**src/rtl/shared_tick_timer_pkg.sv**
```systemverilog
// Shared definitions for the time-shared tick timer: FSM encoding and
// the default tick divider derived from the 10 MHz board clock.
package shared_tick_timer_pkg;

   localparam int BOARD_CLK_HZ    = 10_000_000;
   localparam int TICK_MS         = 500;
   localparam int DEFAULT_CLK_DIV = BOARD_CLK_HZ / 1000 * TICK_MS;

   typedef enum logic [1:0] {
      ST_IDLE = 2'd0,
      ST_RUN  = 2'd1,
      ST_DONE = 2'd2
   } state_t;

endpackage

```
**src/rtl/rr_arbiter_comb.sv**
```systemverilog
// Combinational round-robin select: first asserted req scanning upward
// from rr_ptr+1 (mod NREQ), so the last owner has the lowest priority.
module rr_arbiter_comb #(
   parameter int NREQ  = 4,
   parameter int IDX_W = 2
) (
   input  logic [NREQ-1:0]  req,
   input  logic [IDX_W-1:0] rr_ptr,
   output logic [NREQ-1:0]  sel,
   output logic [IDX_W-1:0] idx,
   output logic             any
);

   int               cand;
   logic [IDX_W-1:0] cand_idx;

   // NOTE: every output and temporary gets a default at the top of the
   // block, so no path leaves a value unassigned and no latch is inferred.
   always_comb begin
      sel      = '0;
      idx      = '0;
      any      = 1'b0;
      cand     = 0;
      cand_idx = '0;
      for (int i = 1; i <= NREQ; i++) begin
         cand     = (int'(rr_ptr) + i) % NREQ;
         cand_idx = IDX_W'(cand);
         if (!any && req[cand_idx]) begin
            any           = 1'b1;
            sel[cand_idx] = 1'b1;
            idx           = cand_idx;
         end
      end
   end

endmodule

```
**src/rtl/shared_tick_timer.sv**
```systemverilog
// One prescaler and tick down-counter shared round-robin among NREQ
// requesters; the owner gets a one-cycle done pulse when its delay expires.
module shared_tick_timer
   import shared_tick_timer_pkg::*;
#(
   parameter int CLK_DIV = DEFAULT_CLK_DIV,
   parameter int NREQ    = 4,
   parameter int CNT_W   = 8,
   parameter int PRE_W   = 23
) (
   input  logic                  clk,
   input  logic                  rst,
   input  logic [NREQ-1:0]       req,
   input  logic [NREQ*CNT_W-1:0] dur,
   output logic [NREQ-1:0]       grant,
   output logic [NREQ-1:0]       done,
   output logic                  busy,
   output logic                  tick
);

   localparam int               IDX_W    = (NREQ > 1) ? $clog2(NREQ) : 1;
   localparam logic [PRE_W-1:0] PRE_LAST = PRE_W'(CLK_DIV - 1);

   if (CLK_DIV < 2) begin : g_bad_clk_div
      $error("shared_tick_timer: CLK_DIV must be at least 2");
   end
   if (NREQ < 2 || NREQ > 8) begin : g_bad_nreq
      $error("shared_tick_timer: NREQ must be in 2..8");
   end
   if (((CLK_DIV - 1) >> PRE_W) != 0) begin : g_bad_pre_w
      $error("shared_tick_timer: PRE_W too narrow for CLK_DIV");
   end

   state_t           state, state_nxt;
   logic [PRE_W-1:0] pre, pre_nxt;
   logic [CNT_W-1:0] count, count_nxt;
   logic [IDX_W-1:0] rr_ptr, rr_nxt;
   logic [IDX_W-1:0] owner, owner_nxt;
   logic [NREQ-1:0]  grant_nxt, done_nxt;
   logic             busy_nxt, tick_nxt;

   logic [NREQ-1:0]  arb_sel;
   logic [IDX_W-1:0] arb_idx;
   logic             arb_any;
   logic [CNT_W-1:0] dur_sel;

   rr_arbiter_comb #(
      .NREQ  (NREQ),
      .IDX_W (IDX_W)
   ) u_arb (
      .req    (req),
      .rr_ptr (rr_ptr),
      .sel    (arb_sel),
      .idx    (arb_idx),
      .any    (arb_any)
   );

   assign dur_sel = dur[int'(arb_idx)*CNT_W +: CNT_W];

   always_comb begin
      state_nxt = state;
      pre_nxt   = pre;
      count_nxt = count;
      rr_nxt    = rr_ptr;
      owner_nxt = owner;
      grant_nxt = grant;
      done_nxt  = '0;
      tick_nxt  = 1'b0;

      unique case (state)
         ST_IDLE: begin
            grant_nxt = '0;
            if (arb_any) begin
               grant_nxt = arb_sel;
               owner_nxt = arb_idx;
               count_nxt = dur_sel;
               pre_nxt   = '0;
               state_nxt = (dur_sel != '0) ? ST_RUN : ST_DONE;
            end
         end

         ST_RUN: begin
            // An abort wins over a coincident tick: the owner has walked away.
            if (!req[owner]) begin
               grant_nxt = '0;
               rr_nxt    = owner;
               state_nxt = ST_IDLE;
            end else if (pre == PRE_LAST) begin
               pre_nxt   = '0;
               tick_nxt  = 1'b1;
               count_nxt = count - CNT_W'(1);
               if (count == CNT_W'(1)) begin
                  state_nxt = ST_DONE;
               end
            end else begin
               pre_nxt = pre + PRE_W'(1);
            end
         end

         ST_DONE: begin
            done_nxt  = grant;
            grant_nxt = '0;
            rr_nxt    = owner;
            state_nxt = ST_IDLE;
         end

         default: begin
            grant_nxt = '0;
            state_nxt = ST_IDLE;
         end
      endcase

      busy_nxt = (state_nxt != ST_IDLE);
   end

   // NOTE: sequential state uses non-blocking assignments so every register
   // samples the pre-edge values, independent of statement order.
   always_ff @(posedge clk) begin
      if (rst) begin
         state  <= ST_IDLE;
         pre    <= '0;
         count  <= '0;
         rr_ptr <= IDX_W'(NREQ - 1);
         owner  <= '0;
         grant  <= '0;
         done   <= '0;
         busy   <= 1'b0;
         tick   <= 1'b0;
      end else begin
         state  <= state_nxt;
         pre    <= pre_nxt;
         count  <= count_nxt;
         rr_ptr <= rr_nxt;
         owner  <= owner_nxt;
         grant  <= grant_nxt;
         done   <= done_nxt;
         busy   <= busy_nxt;
         tick   <= tick_nxt;
      end
   end

endmodule

```
**config.mk**
```make
export PLATFORM = ihp-sg13g2
export DESIGN_NAME = shared_tick_timer
export DESIGN_NICKNAME = d
export VERILOG_FILES = /design/src/rtl/shared_tick_timer_pkg.sv /design/src/rtl/rr_arbiter_comb.sv /design/src/rtl/shared_tick_timer.sv
export SDC_FILE = /design/constraint.sdc
export NUM_CORES = 1
export LEC_CHECK = 0
export CAP_MARGIN = 20
export CORE_MARGIN = 25
export CORE_UTILIZATION = 55
export DETAILED_ROUTE_END_ITERATION = 12
export DONT_BUFFER_PORTS = 1
export PLACE_DENSITY = 0.73
export SYNTH_ARGS = -nofsm -noshare
export SYNTH_HDL_FRONTEND = slang
export SYNTH_SLANG_ARGS = --single-unit
```
**constraint.sdc**
```tcl
create_clock -name clk -period 3 [get_ports clk]
set_input_delay 0.3 -clock clk [delete_from_list [all_inputs] [get_ports clk]]
set_output_delay 0.3 -clock clk [all_outputs]
set_load 0.03 [all_outputs]
```
-- Yosys cells after proc, flatten, opt, wreduce, memory -nomap -nowiden
Cells that the tools add are included.
- flip-flop bits (word level): 47
- bits of input ports: 38
- logic and storage cells: 110
- add/subtract/negate cells: 6
- magnitude comparators: 9
- eq/ne operators: 8
- shift-type cells: 1
- mux-type cells: 50
- bitwise gates (word level): 6
- reductions and logical operators: 21
- operators with widths (operator ; count):
    two-way mux 23 bit ; 3
    one-hot mux 23 bit (2 select lines) ; 1
    variable part select 32 x 6 -> 8 bit ; 1
    two-way mux 4 bit ; 6
    two-way mux 8 bit ; 3
    adder 23 x 1 -> 23 bit, second input constant ; 1
    == test 23 bit, second input constant ; 1
    two-way mux 2 bit ; 10
    one-hot mux 8 bit (2 select lines) ; 1
    less-than comparator 2 x 3 -> 1 bit, second input constant ; 5
    two-way mux 1 bit ; 14
    OR 4 bit ; 3
    binary-select mux 1 bit (select 2 bit) ; 5
    demux 1 bit (select 2 bit) ; 4
    == test 8 x 1 -> 1 bit, second input constant ; 1
    >= comparator 2 x 1 -> 1 bit, second input constant ; 4
    inequality test 2 bit, second input constant ; 4
    one-hot mux 2 bit (2 select lines) ; 2
    one-hot mux 4 bit (2 select lines) ; 1
    nonzero test 8 bit ; 1
    subtractor 8 x 1 -> 8 bit, second input constant ; 1
    logical AND 1 bit ; 7
    nonzero test 2 bit ; 3
    adder 2 x 1 -> 2 bit, second input constant ; 2
    other kinds (11) ; 17

-- Depth between registers and ports, before layout
Gate-level depths: netlist of run 1.
- depth in word-level cells: 19
- gate-level depth with buffers: 9
- mapped depth without buffers: 7

-- Hierarchy
A second synthesis of run 1 with hierarchy kept.
- cells, all modules: 343
- area, all modules: 5464.7 um2
- modules (own cells, without submodules) (module ; instances ; cells an instance ; area an instance (um2) ; seq. area each (um2)):
    shared_tick_timer ; 1 ; 309 ; 5105.5 ; 2302.5
    rr_arbiter_comb ; 1 ; 34 ; 359.2 ; 0.0

-- Least setup slack after synthesis of run 1
No wires, ideal clock.
- path kind: input to register
- from: in req[0]
- to: reg state[0]
- arrival time: 1546 ps
- path slack: 1335 ps
- cell stages on the path: 9
- path through: buf_4 > or2_1 > a21o_1 > a221oi_1 > buf_4 > mux4_1 > nor4_1 > nand2_1 > a21o_1
- word-level cells in the longest chain between the ends: 17
- elaborated cells between the ends (all ways): 30
- classes of those cells: shift (1); mux (22); reduce/logical (7)
- RTL lines (element ; line ; text):
    start, declared ; shared_tick_timer.sv:13 ; input logic [NREQ-1:0] req,
    binary-select mux 1 bit (select 2 bit) ; rr_arbiter_comb.sv:28 ; if (!any && req[cand_idx]) begin
    two-way mux 1 bit (not written as such) ; rr_arbiter_comb.sv:28 ;
    two-way mux 1 bit ; rr_arbiter_comb.sv:28 ;
    zero test 1 bit ; rr_arbiter_comb.sv:28 ;
    logical AND 1 bit ; rr_arbiter_comb.sv:28 ;
    two-way mux 1 bit ; rr_arbiter_comb.sv:28 ;
    zero test 1 bit ; rr_arbiter_comb.sv:28 ;
    logical AND 1 bit ; rr_arbiter_comb.sv:28 ;
    two-way mux 1 bit ; rr_arbiter_comb.sv:28 ;
    zero test 1 bit ; rr_arbiter_comb.sv:28 ;
    logical AND 1 bit ; rr_arbiter_comb.sv:28 ;
    two-way mux 2 bit ; rr_arbiter_comb.sv:28 ;
    variable part select 32 x 6 -> 8 bit ; shared_tick_timer.sv:58 ; assign dur_sel = dur[int'(arb_idx)*CNT_W +: CNT_W];
    nonzero test 8 bit ; shared_tick_timer.sv:78 ; state_nxt = (dur_sel != '0) ? ST_RUN : ST_DONE;
    two-way mux 2 bit ; shared_tick_timer.sv:78 ;
    two-way mux 2 bit ; shared_tick_timer.sv:73 ; if (arb_any) begin
    one-hot mux 2 bit (2 select lines) * ; shared_tick_timer.sv:70 ; unique case (state)
    end signal, assigned ; shared_tick_timer.sv:130 ; state <= state_nxt;
    end, declared ; shared_tick_timer.sv:34 ; state_t state, state_nxt;
Mark *: on every way between the ends. The rest lies on a longest branch, timed or not. The select of a mux whose other input is x is not followed.
A chain may end at the register's enable or synchronous reset.

-- Worst setup path after layout of run 1
- from: reg pre[2]
- to: reg pre[11]
- word-level cells in the longest chain between the ends: 4
- elaborated cells between the ends (all ways): 5
- classes of those cells: add/sub (1); eq/ne (1); mux (3)
- RTL lines (element ; line ; text):
    start, declared ; shared_tick_timer.sv:35 ; logic [PRE_W-1:0] pre, pre_nxt;
    start signal, assigned ; shared_tick_timer.sv:131 ; pre <= pre_nxt;
    adder 23 x 1 -> 23 bit or == test 23 bit (tied branches) ; shared_tick_timer.sv:96, shared_tick_timer.sv:88 ;
    two-way mux 23 bit * ; shared_tick_timer.sv:88 ; end else if (pre == PRE_LAST) begin
    two-way mux 23 bit * ; shared_tick_timer.sv:84 ; if (!req[owner]) begin
    one-hot mux 23 bit (2 select lines) * ; shared_tick_timer.sv:70 ;
Marked as above.

==> reports/results.ini, run 1 <==
[floorplan]
n_tap_cell = 0
die_area_um2 = 21400
design.core.area_um2 = 9027
num_rows = 25
ios = 48
die_h_um = 146.3
die_w_um = 146.3
start_util = 0.5650

[yosys]
netlist_instances = 316
ys.flop_type = dfrbpq_1
ys_ff_latch = 47
netlist_top_cells_area = dfrbpq_1 45%, mux4_1 6.7%, o21ai_1 5.2%
avgSynthCellArea_um2 = 16.14
syn-cell-area_um2 = 5100
synth_top_cell_area_share = 0.4515
ys_types = 34
synth_top_area_cell = dfrbpq_1
yosysSeqAreaShare = 0.4515
yosysWarnings = 1

[clocking]
clk_latency_ps = 230
cts_buffers = 9
cts_setup_buffers = 0
clkSlewWorstSetupHoldPaths_ps = 50
hold_buffers = 0
clock-sinks = 47
cts_resized = 0
clockRootBuffer = buf_4
cts_tree = built
htreeDepth = 3
clock_path_buffers = 2

[sta]
grt_setup_unrepaired = no
holdWs_ps = 121.4
slew_headroom = 0.8401
clock-skew-final_ps = 5.497
min_period_ps = 1843
tightest_slew_ps = 401.0
hold_viol = 0
drv_fanout = 0
drv_slew = 0
fmax_mhz = 542.6
fin_crit_sh = 0.6144
setup_viol = 0
fin_setup_tns_ps = 0

[placed_design]
place.port_buffers = 0
hpwl_mm = 7.152
gp_congestion = 0.6811

[hold_path]
min_path_type = input port to flip-flop

[power]
cellPowerDensity_nw_per_um2 = 252.8
p_leak_nw = 237.5
vdd_drop_max_v = 0.001528

[worst_setup_path]
criticalPathCategory = flip-flop to flip-flop
cp-start-kind = flip-flop
critPathSlowestCell = nand3_1
path_cells = nand3_1 > nor4_1 > nand3_1 > a21oi_1 > or2_1 > buf_1 > nor2_1
crit_arrival_ps = 1950
crit_required_ps = 3110
path_max_fanout = 8
cpPeakStageDelay_ps = 330
cp_common_cell = nand3_1
crit_path_end_kind = flip-flop

[layout]
diodes = 0
mostFrequentLayoutCells = 47 x dfrbpq_1, 47 x tiehi, 36 x nor2_1
multi_input_area_um2 = 2571
nNetsFinal = 406
area_growth_pct = 7.969
seq_area_um2 = 2302
drive_gt1_frac = 0.04087
fillers = 490

[detailed_routing]
vias = 2273
dr.pass1.iters = 4
antenna_left = 0
avgRoutedWirePerCell_um = 24.12
via_per_inst = 6.193
drc_errors = 0
drt_wl_total_mm = 8.852
dr.first_iter.drc_count = 157

[grt]
grt_max_degree = 19
antenna_found_initial = 0
grt_pass1_wl_mm = 14.26
grt_pass1_vias = 2259
grt_overflow = 0
grt_usage = 0.05895

[run_status]
outcome = complete, no violations

[flow_run]
max_cap_violations = 0

==> final cells by class <==
type                            instances  share of cell area
Inverter                               14             0.01384
Sequential cell                        47              0.4181
Clock inverter                          1           0.0009885
Tie cell                               47             0.06194
Clock buffer                            9             0.02372
Timing Repair Buffer                   11             0.01450
Multi-Input combinational cell        238              0.4669
==> metrics by stage <==
| step | std cells | area [um2] | setup slack, ps | total power [mW] | util |
|---|---|---|---|---|---|
| 2_1_floorplan | 362 | 5434 | 1335 | 1.122 | - |
| 3_3_place_gp | 357 | 5371 | 1067 | 1.157 | 0.5950 |
| 3_5_place_dp | 357 | 5371 | 1047 | 1.159 | 0.5950 |
| 4_1_cts | 367 | 5507 | 1145 | 1.400 | 0.6101 |
| 5_1_grt | 367 | 5507 | 1008 | 1.457 | 0.6101 |
| 6_report | 367 | 5507 | 1157 | 1.392 | 0.6101 |
==> per-layer routing <==
layer / wire length [um] / GRT usage / vias up
Metal5: 0 / 0 / -
Metal4: 267 / 0 / 0
Metal3: 4098 / 0.09654 / 50
Metal2: 4486 / 0.1446 / 1003
Metal1: - / - / 1220
==> path summary, 6_finish.rpt <==
check / slack, ps / to / start / cells after the start
worst max-delay path: 1160 / pre[11] / pre[2] / 7
worst min-delay path: 120 / pre[20] / rst / 1
worst max register to register: 1160 / pre[11] / pre[2] / 7
worst min register to register: 310 / count[7] / count[7] / 2
==> registers in the layout, summed over array words and instances (netlist names) <==
register	flops
count	8
tick	1
busy	1
state	2
owner	2
pre	23
grant	4
rr_ptr	2
done	4
==> synthesized netlist by cell type (6+ instances only) <==
cell type / number
nor2_1: 36
nand4_1: 8
xor2_1: 14
a21oi_1: 22
and2_1: 6
buf_1: 7
dfrbpq_1: 47
nor3_1: 8
a21o_1: 6
nand3_1: 18
nor2b_1: 6
o21ai_1: 29
nand2_1: 26
buf_2: 7
nand2b_1: 11
inv_1: 14
nor4_1: 7
mux4_1: 9
==> logic make-up after synthesis <==
kind of cell    after synthesis  share of synthesized area
xor+xnor                     16                    0.04554
flops                        47                     0.4515
simple gates                145                     0.2558
buf+inv                      30                    0.04305
mux                          11                    0.07435
compound gates               66                     0.1284
other cells                   1                   0.001423
==> report_power, final <==
| part | internal (mW) | switching, mW |
|---|---|---|
| registers | 0.892 | 0.0300 |
| logic | 0.105 | 0.122 |
| clock network | 0.111 | 0.131 |
==> critical path: cells and delay by family, from the launching register on <==
family	cells	cell delay [ps]
compound gates	1	240
buf+inv	1	180
flops	1	220
simple gates	5	1080
Power figures use the tool's default switching activity.
==> run 2: changes to the inputs <==
clock period = 1.8 ns   (was 3 ns; I/O delays follow)
==> reports/results.ini, run 2 (synthesis results as in run 1) <==
[layout]
design_area_um2 = 5634  ; +2.3%
diodes = 0  ; unchanged
largest_reg_flops = 23  ; unchanged
final_core_utilization = 0.6241  ; +0.01407
nNetsFinal = 414  ; +2.0%
fillers = 464  ; -5.3%
reg_top3 = pre x23, count x8
fin_cells = 375  ; +2.2%
area_growth_pct = 10.46
largest_register = pre
drive_gt1_frac = 0.04800  ; +0.007128
mostFrequentLayoutCells = 47 x dfrbpq_1, 47 x tiehi, 36 x nor2_1

[clocking]
clock-sinks = 47  ; unchanged
clock_path_buffers = 2  ; unchanged
clk_latency_ps = 230  ; about the same
cts_setup_buffers = 0  ; unchanged
cts_tree = built
cts_buffers = 9  ; unchanged
clockRootBuffer = buf_4
cts_resized = 0  ; unchanged
htreeDepth = 3  ; unchanged
clkSlewWorstSetupHoldPaths_ps = 50  ; about the same

[placed_design]
placed_area_um2 = 5449  ; +1.5%
place.port_buffers = 0  ; unchanged
place_ws_ps = 106.2  ; -940.7 ps
placedCellCount = 362  ; +1.4%
gp_congestion = 0.6775  ; -0.53%
hpwl_mm = 7.234  ; +1.1%

[sta]
fmax_mhz = 613.9  ; +13%
hold_viol = 0  ; unchanged
clock-skew-final_ps = 7.832  ; +2.335 ps
setup_viol = 0  ; unchanged
drv_slew = 0  ; unchanged
drv_fanout = 0  ; unchanged
holdWs_ps = 39.81  ; -81.55 ps
fin_setup_tns_ps = 0  ; unchanged
fin_crit_sh = 0.9050  ; +0.2906
grt_setup_unrepaired = no
slew_headroom = 0.8613  ; +0.02124
tightest_slew_ps = 347.7  ; -53.27 ps
min_period_ps = 1629  ; -214.1 ps
layout_setup_ws_ps = 171.0  ; -985.9 ps

[worst_setup_path]
cp-start-kind = flip-flop
critPathSlowestCell = or4_1
r2r-end = pre[22]
path_max_fanout = 6  ; -2
criticalPathCategory = flip-flop to flip-flop
cpPeakStageDelay_ps = 300  ; -30 ps
path_cells = nand3_1 > or4_1 > nor3_2 > and4_2 > nand4_1 > xor2_1 > nor2_2
path_buf_inv = 0  ; -1
cp-startpoint = pre[2]
crit_path_end_kind = flip-flop
crit_family = simple AND/OR/NAND/NOR gates
rr_startpoint = pre[2]
crit_arrival_ps = 1740  ; -210 ps
r2r_slack_ps = 170  ; -990 ps
crit_required_ps = 1910  ; -1200 ps
r2r_cells = 7  ; unchanged

[detailed_routing]
via_per_inst = 6.045  ; -2.4%
antenna_left = 0  ; unchanged
dr.pass1.iters = 4  ; unchanged
drt_wl_total_mm = 9.148  ; +3.3%
avgRoutedWirePerCell_um = 24.39  ; +1.1%
dr.first_iter.drc_count = 150  ; -4.5%
vias = 2267  ; -0.26%
drc_errors = 0  ; unchanged

[floorplan]
n_tap_cell = 0  ; unchanged
num_rows = 25  ; unchanged
ios = 48  ; unchanged
design.core.area_um2 = 9027  ; unchanged
die_area_um2 = 21400  ; unchanged
die_h_um = 146.3  ; unchanged
die_w_um = 146.3  ; unchanged
start_util = 0.5650  ; unchanged

[grt]
grt_overflow = 0  ; unchanged
grt_pass1_wl_mm = 14.75  ; +3.4%
grt_max_degree = 14  ; -5
grt_usage = 0.06043  ; +0.001488
antenna_found_initial = 0  ; unchanged
grt_pass1_vias = 2337  ; +3.5%

[power]
p_total_mw = 2.352  ; +69%
cellPowerDensity_nw_per_um2 = 417.5  ; +65%
vdd_drop_max_v = 0.002808  ; +84%
p_leak_nw = 235.3  ; -0.96%

[hold_path]
min_path_type = input port to flip-flop
holdCritStartpoint = rst
holdPathEnd = busy
hold_depth = 1  ; unchanged

[flow_run]
max_cap_violations = 0  ; unchanged

[run_status]
outcome = complete, no violations

==> run 2: changes by cell type in the layout (fill, tap and decap cells not counted) <==
| cell | change |
|---|---|
| dlygate4sd3_1 | +3 |
| buf_16 | +1 |
| buf_1 | +2 |
| buf_2 | +2 |
==> run 2: what timing repair did <==
action                     CTS  global route
hold endpoints to repair     6             4
hold buffers                 2             1
setup endpoints to repair    0             0
==> run 2: worst max-delay path by stage <==
stage               endpoint  slack (ps)  cells after the start
finish               pre[22]         170                      7
global route         pre[22]          20                      7
CTS                 state[0]         180                      7
detailed placement  state[0]         110                      8
global placement    state[0]         120                      8
floorplan           state[0]         250                      9
==> run 2: layout make-up <==
class | instances | area (um2) | area share
tie | 47 | 341.1 | 0.06055
sequential | 47 | 2302 | 0.4087
timing repair buffer | 19 | 206.8 | 0.03672
inverter | 14 | 76.20 | 0.01353
clock inverter | 1 | 5.443 | 0.0009662
clock buffer | 9 | 130.6 | 0.02319
multi-input combinational | 238 | 2571 | 0.4564
==> run 2: routing by layer <==
metal,up-vias,GRT usage,part of all wire,wire length (um)
Metal3,24,0.09980,0.45,4152
Metal5,-,0,0,0
Metal2,1010,0.1472,0.53,4881
Metal1,1233,-,-,-
Metal4,0,0,0.012,114
==> run 2: power by group <==
group,switching [mW],total (mW),internal (mW)
sequential,0.0506,1.54,1.49
combinational,0.212,0.405,0.193
clock,0.223,0.409,0.186
==> run 3: changes to the inputs <==
CORE_MARGIN = not set   (was 25)
clock period = 1.9 ns   (was 1.8 ns; I/O delays follow)
==> reports/results.ini, run 3 (synthesis results as in run 1) <==
[grt]
grt_usage = 0.07182  ; +0.01139
grt_pass1_wl_mm = 14.03  ; -4.9%
grt_pass1_vias = 2340  ; +0.13%
grt_max_degree = 19  ; +5
grt_overflow = 0  ; unchanged
antenna_found_initial = 0  ; unchanged

[clocking]
cts_buffers = 9  ; unchanged
htreeDepth = 3  ; unchanged
clock_path_buffers = 2  ; unchanged
clockRootBuffer = buf_4
clk_latency_ps = 230  ; about the same
clkSlewWorstSetupHoldPaths_ps = 50  ; about the same
cts_tree = built
clock-sinks = 47  ; unchanged

[worst_setup_path]
cp-startpoint = rr_ptr[1]
r2r_slack_ps = 260  ; +90 ps
cpPeakStageDelay_ps = 230  ; -70 ps
cp.depth = 9  ; +2
r2r-end = state[0]
r2r_cells = 9  ; +2
crit_path_end_kind = flip-flop
criticalPathCategory = flip-flop to flip-flop
rr_startpoint = rr_ptr[1]
critPathSlowestCell = dfrbpq_1
path_buf_inv = 2  ; +2
crit_family = simple AND/OR/NAND/NOR gates
path_cells = buf_1 > nand2b_1 > a21oi_1 > a221oi_1 > buf_2 > mux4_1 > nor4_1 > nand2_1 > a21o_1
cp-start-kind = flip-flop
crit_arrival_ps = 1760  ; +20 ps
crit_required_ps = 2020  ; +110 ps
path_max_fanout = 8  ; +2

[hold_path]
holdCritStartpoint = rst
hold_depth = 1  ; unchanged
holdPathEnd = pre[16]
min_path_type = input port to flip-flop

[layout]
largest_register = pre
drive_gt1_frac = 0.04533  ; -0.002667
reg_top3 = pre x23, count x8
nNetsFinal = 414  ; unchanged
diodes = 0  ; unchanged
largest_reg_flops = 23  ; unchanged
area_growth_pct = 9.534
mostFrequentLayoutCells = 47 x dfrbpq_1, 47 x tiehi, 36 x nor2_1

[power]
vdd_drop_max_v = 0.003561  ; +27%
cellPowerDensity_nw_per_um2 = 394.2  ; -5.6%
p_total_mw = 2.202  ; -6.4%
p_leak_nw = 236.8  ; +0.64%

[detailed_routing]
drc_errors = 0  ; unchanged
dr.pass1.iters = 4  ; unchanged
avgRoutedWirePerCell_um = 23.14  ; -5.1%
vias = 2279  ; +0.53%
antenna_left = 0  ; unchanged
via_per_inst = 6.077  ; +0.53%
dr.first_iter.drc_count = 108  ; -28%
drt_wl_total_mm = 8.678  ; -5.1%

[sta]
setup_viol = 0  ; unchanged
slew_headroom = 0.8494  ; -0.01191
drv_slew = 0  ; unchanged
grt_setup_unrepaired = no
drv_fanout = 0  ; unchanged
fin_crit_sh = 0.8639  ; -0.04110
fin_setup_tns_ps = 0  ; unchanged
clock-skew-final_ps = 7.488  ; -0.3447 ps
min_period_ps = 1641  ; +12.41 ps
tightest_slew_ps = 377.6  ; +29.85 ps
hold_viol = 0  ; unchanged
fmax_mhz = 609.2  ; -0.76%

[run_status]
outcome = complete, no violations

[placed_design]
place.port_buffers = 0  ; unchanged
gp_congestion = 0.6325  ; -6.6%
hpwl_mm = 6.873  ; -5.0%

[floorplan]
ios = 48  ; unchanged
num_rows = 25  ; unchanged
start_util = 0.5622  ; -0.002825
die_h_um = 131.3  ; -10%
die_w_um = 131.3  ; -10%
design.core.area_um2 = 9072  ; +0.50%
n_tap_cell = 0  ; unchanged
die_area_um2 = 17240  ; -19%

[flow_run]
max_cap_violations = 0  ; unchanged

[run 3: changes by cell type in the layout (fill, tap and decap cells not counted)]
cell | previous run | this run
buf_16 | 1 | 0
dlygate4sd3_1 | 3 | 2
buf_1 | 13 | 15
[run 3: metal layers]
metal   track usage  part of all wire  wire length (um)
Metal2       0.1845              0.53              4636
Metal5            0           0.00069                 6
Metal3       0.1120              0.44              3852
Metal4            0             0.021               182
[run 3: what timing repair did]
item,in CTS,in global routing
hold buffers,0,2
endpoints found under the setup margin,0,1
gates resized for setup,0,1
hold endpoints to repair,0,5
setup buffers,0,0
[run 3: how the worst max path moves through the flow]
| stage | to | slack (ps) |
|---|---|---|
| 4_1_cts | state[0] | 180 |
| 6_report | state[0] | 260 |
| 3_3_place_gp | state[0] | 190 |
| 2_1_floorplan | state[0] | 340 |
| 5_1_grt | state[1] | 60 |
| 3_5_place_dp | state[0] | 160 |
[run 3: final cells by class]
class,count,area (um2)
clock buffer,9,130.6
multi-input combinational,238,2571
timing repair buffer,19,159.7
inverter,14,76.20
tie,47,341.1
clock inverter,1,5.443
sequential,47,2302
fill,490,3485
[run 3: power breakdown]
part	switching (mW)	internal, mW
Clock	0.203	0.176
Sequential	0.0489	1.41
Combinational	0.194	0.171
Total	0.446	1.76
[run 3: stage by stage]
stage               std cells    util  hold slack [ps]  setup slack, ps  area (um2)
floorplan                 362       -            286.0            344.6        5434
global placement          363  0.5970            254.5            194.3        5416
detailed placement        363  0.5970            251.5            164.1        5416
CTS                       373  0.6120            3.676            180.6        5552
global route              375  0.6158           0.1566            64.19        5587
finish                    375  0.6158            13.60            258.6        5587
